===== config.mk =====
export PLATFORM = asap7
export DESIGN_NAME = spi_slave_tx
export DESIGN_NICKNAME = d
export VERILOG_FILES = /design/src/rtl/spi_slave_tx.sv
export SDC_FILE = /design/constraint.sdc
export NUM_CORES = 1
export LEC_CHECK = 0
export BUFFER_PORTS_ARGS = -buffer_cell BUFx4_ASAP7_75t_R
export CAP_MARGIN = 20
export CORE_ASPECT_RATIO = 0.6
export CORE_UTILIZATION = 30
export CORNER = TC
export DETAILED_ROUTE_END_ITERATION = 8
export GPL_TIMING_DRIVEN = 0
export PLACE_DENSITY = 0.48
export REMOVE_ABC_BUFFERS = 1
export SLEW_MARGIN = 20
export SYNTH_ARGS = -nofsm -noshare
export SYNTH_HDL_FRONTEND = slang
export SYNTH_SLANG_ARGS = --single-unit
export TNS_END_PERCENT = 20

===== constraint.sdc =====
# times in ps, capacitances in fF
create_clock -name clk -period 550 [get_ports clk]
set_input_delay 110 -clock clk [delete_from_list [all_inputs] [get_ports clk]]
set_output_delay 110 -clock clk [all_outputs]
set_load 1 [all_outputs]

===== src/rtl/spi_slave_tx.sv =====
// SPI mode-0 slave transmitter: oversamples sck/ssel in the clk domain and shifts
// words MSB-first onto miso, fed through a one-word holding register.
module spi_slave_tx #(
    parameter int DATA_WIDTH  = 12,
    parameter int SYNC_STAGES = 2
) (
    input  logic                  clk,
    input  logic                  rst_n,
    input  logic                  sck,
    input  logic                  ssel,
    output logic                  miso,
    output logic                  miso_oe,
    input  logic [DATA_WIDTH-1:0] tx_data,
    input  logic                  tx_valid,
    output logic                  tx_ready,
    output logic                  frame_done,
    output logic                  underrun
);

    localparam int CNT_W = $clog2(DATA_WIDTH);
    localparam logic [CNT_W-1:0] LAST_BIT = CNT_W'(DATA_WIDTH - 1);

    typedef enum logic [1:0] {
        IDLE,
        LOAD,
        SHIFT
    } state_t;

    state_t                  state;
    logic [SYNC_STAGES-1:0]  sck_sync;
    logic [SYNC_STAGES-1:0]  ssel_sync;
    logic                    sck_prev;
    logic                    ssel_prev;
    logic                    sck_rise;
    logic                    sck_fall;
    logic                    ssel_rise;
    logic                    ssel_fall;
    logic [DATA_WIDTH-1:0]   hold_reg;
    logic                    hold_full;
    logic [DATA_WIDTH-1:0]   shift_reg;
    logic [CNT_W-1:0]        bit_cnt;
    logic                    reload;
    logic                    do_load;

    always_ff @(posedge clk) begin
        if (!rst_n) begin
            sck_sync  <= '0;
            ssel_sync <= '1;
            sck_prev  <= 1'b0;
            ssel_prev <= 1'b1;
        end else begin
            sck_sync  <= {sck_sync[SYNC_STAGES-2:0], sck};
            ssel_sync <= {ssel_sync[SYNC_STAGES-2:0], ssel};
            sck_prev  <= sck_sync[SYNC_STAGES-1];
            ssel_prev <= ssel_sync[SYNC_STAGES-1];
        end
    end

    assign sck_rise  =  sck_sync[SYNC_STAGES-1]  & ~sck_prev;
    assign sck_fall  = ~sck_sync[SYNC_STAGES-1]  &  sck_prev;
    assign ssel_rise =  ssel_sync[SYNC_STAGES-1] & ~ssel_prev;
    assign ssel_fall = ~ssel_sync[SYNC_STAGES-1] &  ssel_prev;

    assign tx_ready = ~hold_full;
    // A deselect seen in the LOAD cycle abandons the load, leaving the holding word intact.
    assign do_load  = (state == LOAD) && !ssel_rise;

    always_ff @(posedge clk) begin
        if (!rst_n) begin
            hold_reg  <= '0;
            hold_full <= 1'b0;
        end else if (tx_valid && !hold_full) begin
            hold_reg  <= tx_data;
            hold_full <= 1'b1;
        end else if (do_load && hold_full) begin
            hold_full <= 1'b0;
        end
    end

    always_ff @(posedge clk) begin
        if (!rst_n) begin
            state      <= IDLE;
            shift_reg  <= '0;
            bit_cnt    <= '0;
            reload     <= 1'b0;
            miso       <= 1'b0;
            miso_oe    <= 1'b0;
            frame_done <= 1'b0;
            underrun   <= 1'b0;
        end else begin
            frame_done <= 1'b0;
            underrun   <= 1'b0;
            case (state)
                IDLE: begin
                    miso    <= 1'b0;
                    miso_oe <= 1'b0;
                    if (ssel_fall) begin
                        state   <= LOAD;
                        miso_oe <= 1'b1;
                    end
                end
                LOAD: begin
                    if (ssel_rise) begin
                        state   <= IDLE;
                        bit_cnt <= '0;
                        reload  <= 1'b0;
                        miso    <= 1'b0;
                        miso_oe <= 1'b0;
                    end else begin
                        state     <= SHIFT;
                        shift_reg <= hold_full ? hold_reg : '0;
                        miso      <= hold_full & hold_reg[DATA_WIDTH-1];
                        underrun  <= ~hold_full;
                    end
                end
                SHIFT: begin
                    if (ssel_rise) begin
                        state   <= IDLE;
                        bit_cnt <= '0;
                        reload  <= 1'b0;
                        miso    <= 1'b0;
                        miso_oe <= 1'b0;
                    end else if (sck_rise) begin
                        if (bit_cnt == LAST_BIT) begin
                            bit_cnt    <= '0;
                            frame_done <= 1'b1;
                            reload     <= 1'b1;
                        end else begin
                            bit_cnt <= bit_cnt + CNT_W'(1);
                        end
                    end else if (sck_fall) begin
                        if (reload) begin
                            reload <= 1'b0;
                            state  <= LOAD;
                        end else begin
                            shift_reg <= shift_reg << 1;
                            miso      <= shift_reg[DATA_WIDTH-2];
                        end
                    end
                end
                default: state <= IDLE;
            endcase
        end
    end

endmodule

# Word-level counts from Yosys, hierarchy flattened
# Index checks and enable logic that the tools add are counted.
totals:
  regBits: 41
  inputBits: 17
op_classes:
  add_sub_neg: 1
  n_eq_ne: 18
  n_mux: 36
  bitwise: 14
  reduce_logical: 19
ops:
  columns: ["op", "n"]
  rows:
  - ["$mux W11", 6]
  - ["$pmux W11 S2", 1]
  - ["$mux W4", 4]
  - ["$ne A3 B3 Y1 const B", 5]
  - ["$mux W1", 14]
  - ["$ne A2 B2 Y1 const B", 7]
  - ["$mux W2", 6]
  - ["$reduce_and A4 Y1", 3]
  - ["$not A1 Y1", 9]
  - ["$ne A4 B4 Y1 const B", 2]
  - ["$pmux W4 S2", 1]
  - ["$pmux W2 S3", 1]
  - ["$reduce_and A6 Y1", 1]
  - ["$reduce_bool A2 Y1", 3]
  - ["$and A1 B1 Y1", 5]
  - ["$add A4 B1 Y4 const B", 1]
  - ["$eq A4 B4 Y1 const B", 1]
  - ["$pmux W1 S2", 2]
  - ["$reduce_or A4 Y1", 1]
  - ["$logic_and A1 B1 Y1", 3]
  - ["$pmux W1 S3", 1]
  - ["$reduce_and A3 Y1", 1]
  - ["$reduce_bool A3 Y1", 1]
  - ["$reduce_or A3 Y1", 1]
  - ["7 further kinds", 8]

# Depth between registers and ports, before layout
# Gate-level depths: netlist (run 1).
depth:
  depth_word: 7
  mapped_depth: 7
  depth_no_buf: 5

# Least setup slack after synthesis (run 1)
# No wires, ideal clock.
synth_timing:
  path_type: "register -> register"
  from: "reg state[1]"
  to: "reg shift_reg[10]"
  setup_ps: 20.1
  arrival_ps: 230.3
  required_time_ps: 529.9
  setup_slack_ps: 299.6
  stages_incl_launch_ff: 7
  n_path_buf: 2
  period_less_slack_ps: 250.4
  cell_sequence: "DFFHQNx1 > INVx2 > OA211x2 > BUFx6f > OAI22x1 > BUFx2 > OA211x2"
synth_between:
  elab_chain_len: 3
  word_cells_on_any_way: 10
  cone_classes: "7 x eq/ne; 1 x mux; 2 x reduce/logical"
synth_rtl:
  columns: ["item", "line", "source"]
  rows:
  - ["start: declaration", "29", "state_t state;"]
  - ["start signal: assignment", "82", "state <= IDLE;"]
  - ["start signal: assignment", "98", "state <= LOAD;"]
  - ["start signal: assignment", "104", "state <= IDLE;"]
  - ["$eq A2 B2 Y1 or $eq A2 B1 Y1 (tied branches)", "93", "case (state)"]
  - ["$ne A2 B2 Y1 (no source line) or $reduce_bool A2 Y1 (tied branches)", null, null]
  - ["$reduce_and A6 Y1 (no source line)", null, null]
  - ["end signal: assignment", "111", "shift_reg <= hold_full ? hold_reg : '0;"]
  - ["end signal: assignment", "136", "shift_reg <= shift_reg << 1;"]
  - ["end: declaration", "40", "logic [DATA_WIDTH-1:0] shift_reg;"]
# Parallel ways exist; a longest one is shown, timed or not.
# A chain may end at the register's enable or synchronous reset.

# Worst setup path in the final report (run 1)
layout_timing:
  from: "reg state[1]"
  to: "reg shift_reg[0]"
# Same word-level chain as after synthesis.

==> run_results.csv, run 1 <==
group,metric,value,unit
status,status,"finished, final reports clean",
floorplanning,coreArea,84.9,um^2
clock_tree,clock-sinks,41,
clock_tree,cts_setup_buffers,0,
drt,drc,0,
clock_tree,cts_tree,"built",
sta,hold_viol,0,
floorplanning,die_x,14.1,um
critical_path,cp_data_required_time,595,ps
power_and_ir_drop,leakagePower,26.2,nW
sta,max_freq,2960,MHz
sta,tightestPinTransition,223,ps
job,cap_violations,0,
yosys,synth_top_area_share,0.452,
cells_and_area,multi_input_area,12.4,um^2
global_routing,grt-ovfl-total,0,
drt,wl_per_cell,1.71,um
yosys,ys_seq_area_frac,0.452,
drt,dr_wl_m4,29,um
power_and_ir_drop,p_total,0.000172,W
critical_path,cp-end-kind,"flip-flop",
cells_and_area,num-fill-cells,395,
drt,drt-total-wl,452,um
power_and_ir_drop,irDropWorstVdd,1.05,mV
clock_tree,root_buffer,"BUFx4",
critical_path,cp-start-kind,"flip-flop",
sta,setup_viol,0,
global_routing,grt_pass1_vias,1613,
critical_path,critPathKind,"flip-flop to flip-flop",
drt,viasPerCell,6.26,
clock_tree,path_clk_slew,23,ps
clock_tree,cts_htree_levels,2,
global_routing,grt_use_total,0.0458,
yosys,synth-async-reset-ratio,0,
clock_tree,holdBufCountCts,0,
floorplanning,die-area,131,um^2
yosys,synth_flop_cell,"DFFHQNx1",
sta,finalCritPeriodShare,0.614,
placed_design,globalplace.congestion,0.500,
sta,setup_ws,212,ps
yosys,netlist_instances,197,
drt,first_pass_iters,2,
yosys,synth_most_common_cell,"DFFHQNx1",
floorplanning,io_pins,22,
yosys,syn_area_per_cell,0.134,um^2
sta,maxSlewViolCount,0,
drt,first_iter_violations,25,
placed_design,dpl.cell_count,257,
floorplanning,die_h,9.27,um
yosys,synth_common_cells,"DFFHQNx1, NAND2x1, OA211x2",
yosys,synth-seq-cells,41,
sta,relSlewSlack,0.303,
yosys,syn-cell-area,26.5,um^2
cells_and_area,drive_gt1_frac,0.335,
cells_and_area,fin_util,0.350,
clock_tree,post_cts_resized,0,
sta,fin_skew,3.47,ps
placed_design,place_ws,208,ps
clock_tree,clock_path_buffers,2,
worst_hold_path,hold_path_class,"flip-flop to flip-flop",
cells_and_area,syn_to_final_growth,12.4,%
yosys,ys_warn_count,1,
power_and_ir_drop,p_per_area,5800,mW/mm^2
cells_and_area,num_antenna_cells,0,
floorplanning,fp-row-count,26,
global_routing,grt_first_pass_wirelength,742,um
yosys,yosysUniqueCellTypes,25,
global_routing,grt_start_max_net_pins,42,
drt,vias,1653,
placed_design,numPortBuffers,21,
placed_design,hpwlAfterDp,302,um
yosys,yosys-top-cells-area,"DFFHQNx1, OA211x2, NAND2x1, OAI21x1, OR3x1",
cells_and_area,final_cells,264,
clock_tree,cts_buffers,5,
floorplanning,start_util,0.312,
drt,ant_nets,0,
drt,wl_m3,170,um
drt,wirelength_m2,237,um
clock_tree,clock_latency,57,ps
sta,rsz0062_at_grt,"false",
cells_and_area,final-seq-area,12.0,um^2
critical_path,worstPathArrival,383,ps
sta,min_period,338,ps
cells_and_area,largest_reg_flops,12,
cells_and_area,nets,229,
yosys,synth_top_cell_by_area,"DFFHQNx1",
critical_path,worstPathMaxFanout,22,
sta,fin_tns_setup,0,ps
-- critical path, cell delays in order (launching register included) --
cell and delay [ps]:
DFFHQNx1 72, INVx2 22, NAND2x1 67, OAI22x1 91, OR4x1 55, AOI21x1 13
-- final timing paths --
| check | start | end | slack (ps) | cells past startpoint |
|---|---|---|---|---|
| hold / removal | ssel_sync[0] | ssel_sync[1] | 46 | 1 |
| hold reg to reg | ssel_sync[0] | ssel_sync[1] | 46 | 1 |
| setup / recovery | state[1] | shift_reg[0] | 212 | 5 |
| setup reg to reg | state[1] | shift_reg[0] | 212 | 5 |
-- report_power, final --
part	internal, W	leakage, nW	switching [W]
Combinational	0.0000118	16.1	0.00000937
Clock	0.0000248	0.981	0.0000283
Sequential	0.0000936	9.13	0.00000449
Total	0.000130	26.2	0.0000422
-- final cells by class --
class | instances | area share
clock buffer | 6 | 0.0240
clock inverter | 1 | 0.00245
inverter | 21 | 0.0319
multi-input combinational | 122 | 0.417
sequential | 41 | 0.402
tap | 52 | 0.0510
timing repair buffer | 21 | 0.0721
-- per-stage QoR --
step	instance area, um^2	hold slack (ps)
final	29.7	45.7
after global routing	29.7	48.1
after CTS	29.7	45.8
after detailed placement	29.0	46.0
after global placement	29.0	45.9
after floorplan	25.3	45.1
-- kinds of logic (layout without fill, tap and decap cells) --
family / after synthesis / count (layout) / share of synthesized area
fa+ha+maj: 1 / 1 / 0.00496
simple gates: 65 / 65 / 0.220
xor+xnor: 1 / 1 / 0.00606
flops: 41 / 41 / 0.452
buf+inv: 34 / 49 / 0.0799
compound gates: 55 / 55 / 0.237
-- layout by cell type (no fill, tap or decap), drive strengths merged --
cell	instances
AND3	4
NOR2	3
XNOR2	1
OAI21	11
BUF	27
DFFHQN	41
AND5	1
AO22	1
OR2	1
AOI21	1
OA211	26
OA21	6
OR4	2
INV	22
AO21	4
OAI22	1
MAJ	1
AOI22	1
AND2	6
OR3	14
AND4	5
NAND2	29
AO32	4
-- layer usage --
metal,GRT usage,share of wire
M2,0.119,0.52
M3,0.0675,0.38
M4,0.0230,0.064
M5,0.0190,0.033
M6,0,0
M7,0,0
(Power assumes the default switching activity.)
==> run 2: changes to the inputs <==
- clock period: 550 -> 321 ps (I/O delays scaled with it)
==> run 2 against run 1 <==
Net effect: clock power is 73% higher; sequential cell count stayed put; hold slack worse by 14 ps; power is 72% higher; highest routed layer unchanged; wire length is 3.1% higher; largest cell class unchanged.
==> run_results.csv, run 2 (synthesized netlist as in run 1, its figures left out) <==
group,metric,value,unit
drt,viasPerCell,6.34,
placed_design,hpwlAfterDp,302,um
clock_tree,clock_path_buffers,2,
drt,drt-total-wl,466,um
placed_design,placed_area,29.0,um^2
cells_and_area,final_cells,265,
critical_path,cp_data_required_time,257,ps
clock_tree,cts_tree,"built",
sta,fin_skew,3.52,ps
floorplanning,die-area,131,um^2
power_and_ir_drop,power_frac_comb,0.123,
clock_tree,root_buffer,"BUFx4",
power_and_ir_drop,p_total,0.000297,W
cells_and_area,nets,230,
cells_and_area,design_area,30.0,um^2
power_and_ir_drop,clkPwrFrac,0.310,
sta,tightestPinTransition,134,ps
cells_and_area,largest_reg_flops,12,
critical_path,crit_buf_inv,1,
global_routing,grt_use_total,0.0472,
sta,maxSlewViolCount,0,
clock_tree,clock-sinks,41,
power_and_ir_drop,irDropWorstVdd,1.81,mV
cells_and_area,final_cell_mix,"DFFHQNx1, NAND2x1, OA211x2, BUFx4, INVx1",
drt,wl_per_cell,1.76,um
global_routing,m3_usage,0.0699,
clock_tree,clock_latency,57,ps
sta,finalCritPeriodShare,0.886,
worst_hold_path,min_from,"sck",
worst_hold_path,hold_end,"sck_sync[0]",
drt,first_pass_iters,2,
power_and_ir_drop,p_int,0.000223,W
clock_tree,cts_htree_levels,2,
floorplanning,fp-row-count,26,
critical_path,cp-start-kind,"flip-flop",
placed_design,globalplace.congestion,0.500,
clock_tree,holdBufCountCts,0,
clock_tree,path_clk_slew,23,ps
drt,first_iter_violations,24,
status,status,"finished, final reports clean",
job,cap_violations,0,
drt,ant_nets,0,
floorplanning,coreArea,84.9,um^2
cells_and_area,syn_to_final_growth,13.4,%
worst_hold_path,hold_path_class,"input port to flip-flop",
critical_path,worstPathMaxFanout,16,
power_and_ir_drop,p_per_area,9890,mW/mm^2
power_and_ir_drop,switching_share,0.249,
global_routing,grt_util_m4,0.0227,
global_routing,busiest_layer,"M2",
critical_path,critPathKind,"flip-flop to output pin",
floorplanning,die_x,14.1,um
global_routing,grt_pass1_vias,1641,
sta,rsz0062_at_grt,"false",
cells_and_area,final_common_cell,"DFFHQNx1",
clock_tree,cts_buffers,5,
sta,min_period,285,ps
power_and_ir_drop,seqPwrFrac,0.567,
critical_path,crit_chain,"BUFx4",
global_routing,grt_first_pass_wirelength,766,um
power_and_ir_drop,p_sw,0.0000738,W
global_routing,grt-ovfl-total,0,
cells_and_area,num_antenna_cells,0,
floorplanning,start_util,0.312,
sta,hold_viol,0,
drt,vias,1681,
power_and_ir_drop,leakagePower,26.5,nW
critical_path,r2r-end,"shift_reg[0]",
critical_path,rr_worst_depth,5,
placed_design,dpl.cell_count,257,
critical_path,r2r_start,"state[1]",
global_routing,m2_usage,0.123,
drt,drc,0,
global_routing,grt_start_max_net_pins,42,
critical_path,critPathTopFamily,"flip-flops",
cells_and_area,fin_util,0.353,
sta,max_freq,3510,MHz
worst_hold_path,holdPathStages,2,
critical_path,cp_slowest_stage_delay,108,ps
floorplanning,die_h,9.27,um
sta,hold_slack,32.0,ps
critical_path,slowest_stage,"DFFHQNx1",
critical_path,cp-end-kind,"output pin",
floorplanning,io_pins,22,
placed_design,numPortBuffers,21,
sta,setup_viol,0,
sta,relSlewSlack,0.581,
cells_and_area,drive_gt1_frac,0.343,
critical_path,worstPathArrival,220,ps
critical_path,r2r_slack,42,ps
run 2: cell types whose count changed in the layout (fill, tap and decap cells not counted):
cell	before	now
NAND2x2	0	2
NAND2x1	29	27
OAI22x1	1	2
run 2: routing by layer:
metal	wire length (um)	up-vias	part of all wire
M7	0	-	0
M6	0	0	0
M5	16	0	0.034
M4	30	16	0.064
M3	177	42	0.38
M2	242	905	0.52
M1	-	718	-
run 2: power groups by stage:
stage / Sequential, W / Clock (W) / Combinational (W)
after floorplan: 0.000173 / 0 / 0.0000256
after CTS: 0.000168 / 0.0000941 / 0.0000372
final: 0.000168 / 0.0000920 / 0.0000366
after global placement: 0.000175 / 0 / 0.0000366
after detailed placement: 0.000174 / 0 / 0.0000367
after global routing: 0.000169 / 0.0000995 / 0.0000388
run 2: worst max path at each step:
stage	start	endpoint	slack, ps	depth (start not counted)
5_1_grt	state[1]	shift_reg[0]	27	5
4_1_cts	hold_full	hold_reg[7]	8	2
3_5_place_dp	state[1]	shift_reg[0]	-21	5
6_report	hold_full	tx_ready	36	1
3_3_place_gp	state[1]	shift_reg[0]	-24	5
2_1_floorplan	state[1]	shift_reg[0]	17	5
run 2: stage by stage:
step / TNS [ps] / worst slack, ps
floorplan: 0 / 16.9
global placement: -200 / -24.3
detailed placement: -164 / -21.5
CTS: 0 / 8.28
global route: 0 / 27.1
finish: 0 / 36.5
run 2: layout make-up:
class                   instances  area, um^2
fillers                       395        54.9
multi-input cells             123        12.7
flip-flops and latches         41        12.0
repair buffers                 21        2.14
well taps                      52        1.52
inverters                      21       0.948
clock buffers                   6       0.714
clock inverters                 1      0.0729
run 2: timing repair:
item | 4_1_cts | 5_1_grt
setup endpoints to repair | 11 | 3
setup buffers | 0 | 0
pin swaps | 1 | 0
resized for setup | 1 | 1
cloned | 1 | 0
==> run 3: changes to the inputs <==
- SETUP_SLACK_MARGIN: unset -> 50.0
==> run 3 against run 2 <==
Net effect: power about the same; highest routed layer unchanged; non-clock buffer count increased by 1; final cell count increased by 0.38%; core utilization increased by 0.19 points; clock-buffer cell count unchanged; combinational power increased by 1%; worst setup slack improved by 21 ps; critical path depth increased by 5; maximum frequency increased by 8.1%; sequential cell count unchanged; critical path type is now flip-flop to flip-flop; sequential power about the same.
==> run_results.csv, run 3 (synthesized netlist as in run 1, its figures left out) <==
group,metric,value,unit
critical_path,crit_chain,"INVx2, OA211x2, OAI22x1, BUFx6f, OR4x1, AOI21x1",
floorplanning,io_pins,22,
global_routing,grt_first_pass_wirelength,770,um
floorplanning,fp-row-count,26,
placed_design,numPortBuffers,21,
cells_and_area,multi_input_area,12.7,um^2
drt,first_pass_iters,2,
critical_path,slowest_stage,"DFFHQNx1",
placed_design,place_ws,-21.5,ps
global_routing,grt_pass1_vias,1656,
cells_and_area,final_common_cell,"DFFHQNx1",
cells_and_area,final_cell_mix,"DFFHQNx1, NAND2x1, OA211x2, BUFx4, INVx1",
clock_tree,holdBufCountCts,0,
floorplanning,coreArea,84.9,um^2
power_and_ir_drop,leakagePower,26.9,nW
cells_and_area,drive_gt1_frac,0.350,
sta,setup_ws,57.9,ps
status,status,"finished, final reports clean",
clock_tree,clock-sinks,41,
clock_tree,path_clk_slew,23,ps
global_routing,grt_start_max_net_pins,42,
floorplanning,start_util,0.312,
clock_tree,cts_buffers,5,
clock_tree,cts_tree,"built",
critical_path,r2r_slack,58,ps
power_and_ir_drop,p_per_area,9850,mW/mm^2
cells_and_area,largest_reg_flops,12,
clock_tree,clock_path_buffers,2,
cells_and_area,fin_util,0.355,
global_routing,grt-ovfl-total,0,
floorplanning,die_h,9.27,um
placed_design,hpwlAfterDp,302,um
global_routing,busiest_layer,"M2",
sta,min_period,263,ps
sta,fin_skew,3.49,ps
drt,drc,0,
critical_path,cp_slowest_stage_delay,70,ps
critical_path,worstPathMaxFanout,11,
sta,tightestPinTransition,119,ps
cells_and_area,design_area,30.2,um^2
critical_path,critPathKind,"flip-flop to flip-flop",
sta,relSlewSlack,0.628,
drt,drt-total-wl,467,um
cells_and_area,final-seq-area,12.0,um^2
placed_design,placed_area,29.0,um^2
clock_tree,cts_htree_levels,2,
sta,max_freq,3800,MHz
sta,maxSlewViolCount,0,
drt,vias,1688,
critical_path,worstPathArrival,308,ps
cells_and_area,num-fill-cells,396,
global_routing,m3_usage,0.0708,
drt,viasPerCell,6.35,
drt,first_iter_violations,24,
sta,hold_slack,31.9,ps
cells_and_area,syn_to_final_growth,14.0,%
sta,finalCritPeriodShare,0.820,
sta,rsz0062_at_grt,"true",
sta,hold_viol,0,
global_routing,grt_use_total,0.0475,
clock_tree,root_buffer,"BUFx4",
cells_and_area,num_antenna_cells,0,
drt,wl_per_cell,1.76,um
global_routing,m2_usage,0.123,
floorplanning,die_x,14.1,um
placed_design,globalplace.congestion,0.500,
power_and_ir_drop,irDropWorstVdd,1.81,mV
clock_tree,clock_latency,57,ps
worst_hold_path,hold_path_class,"input port to flip-flop",
power_and_ir_drop,p_total,0.000297,W
global_routing,grt_util_m4,0.0227,
sta,setup_viol,0,
floorplanning,die-area,131,um^2
drt,ant_nets,0,
critical_path,cp-end-kind,"flip-flop",
job,cap_violations,0,
cells_and_area,nets,231,
critical_path,cp_data_required_time,366,ps
critical_path,cp-start-kind,"flip-flop",
==> run 3: layer usage <==
layer,wire [um],part of all wire
M2,242,0.52
M3,180,0.39
M4,28,0.060
M5,16,0.034
M6,0,0
M7,0,0
==> run 3: final timing paths <==
| kind | from | to | depth (start not counted) |
|---|---|---|---|
| worst max register to register | state[1] | shift_reg[0] | 6 |
| worst min register to register | ssel_sync[0] | ssel_sync[1] | 1 |
| worst max-delay path | state[1] | shift_reg[0] | 6 |
| worst min-delay path | sck | sck_sync[0] | 2 |
==> run 3: repair_timing <==
action,in CTS,in global routing
cloned,1,0
pin swaps,1,0
setup buffers,1,0
resized for setup,2,1
setup endpoints to repair,26,2
==> run 3: layout make-up <==
| class | count | area share |
|---|---|---|
| Tap cell | 52 | 0.0503 |
| Sequential cell | 41 | 0.397 |
| Clock inverter | 1 | 0.00242 |
| Inverter | 21 | 0.0314 |
| Timing Repair Buffer | 22 | 0.0759 |
| Multi-Input combinational cell | 123 | 0.420 |
| Clock buffer | 6 | 0.0237 |
==> run 3: critical path, delay by kind of cell, from the launching register on <==
kind | cells | cell delay, ps
AND/OR/NAND/NOR | 1 | 41
buffers and inverters | 2 | 55
flip-flops | 1 | 70
AO/OA/AOI/OAI | 3 | 81
==> run 3: per-stage QoR <==
stage,TNS [ps],cells
final,0,266
after global routing,0,266
after CTS,0,266
after detailed placement,-164,257
after global placement,-200,257
after floorplan,0,184
==> run 3: where the power goes <==
group          switching [W]  internal, W  total [W]
sequential        0.00000788     0.000160   0.000168
clock              0.0000491    0.0000426  0.0000917
combinational      0.0000167    0.0000203  0.0000370
total              0.0000737     0.000223   0.000297
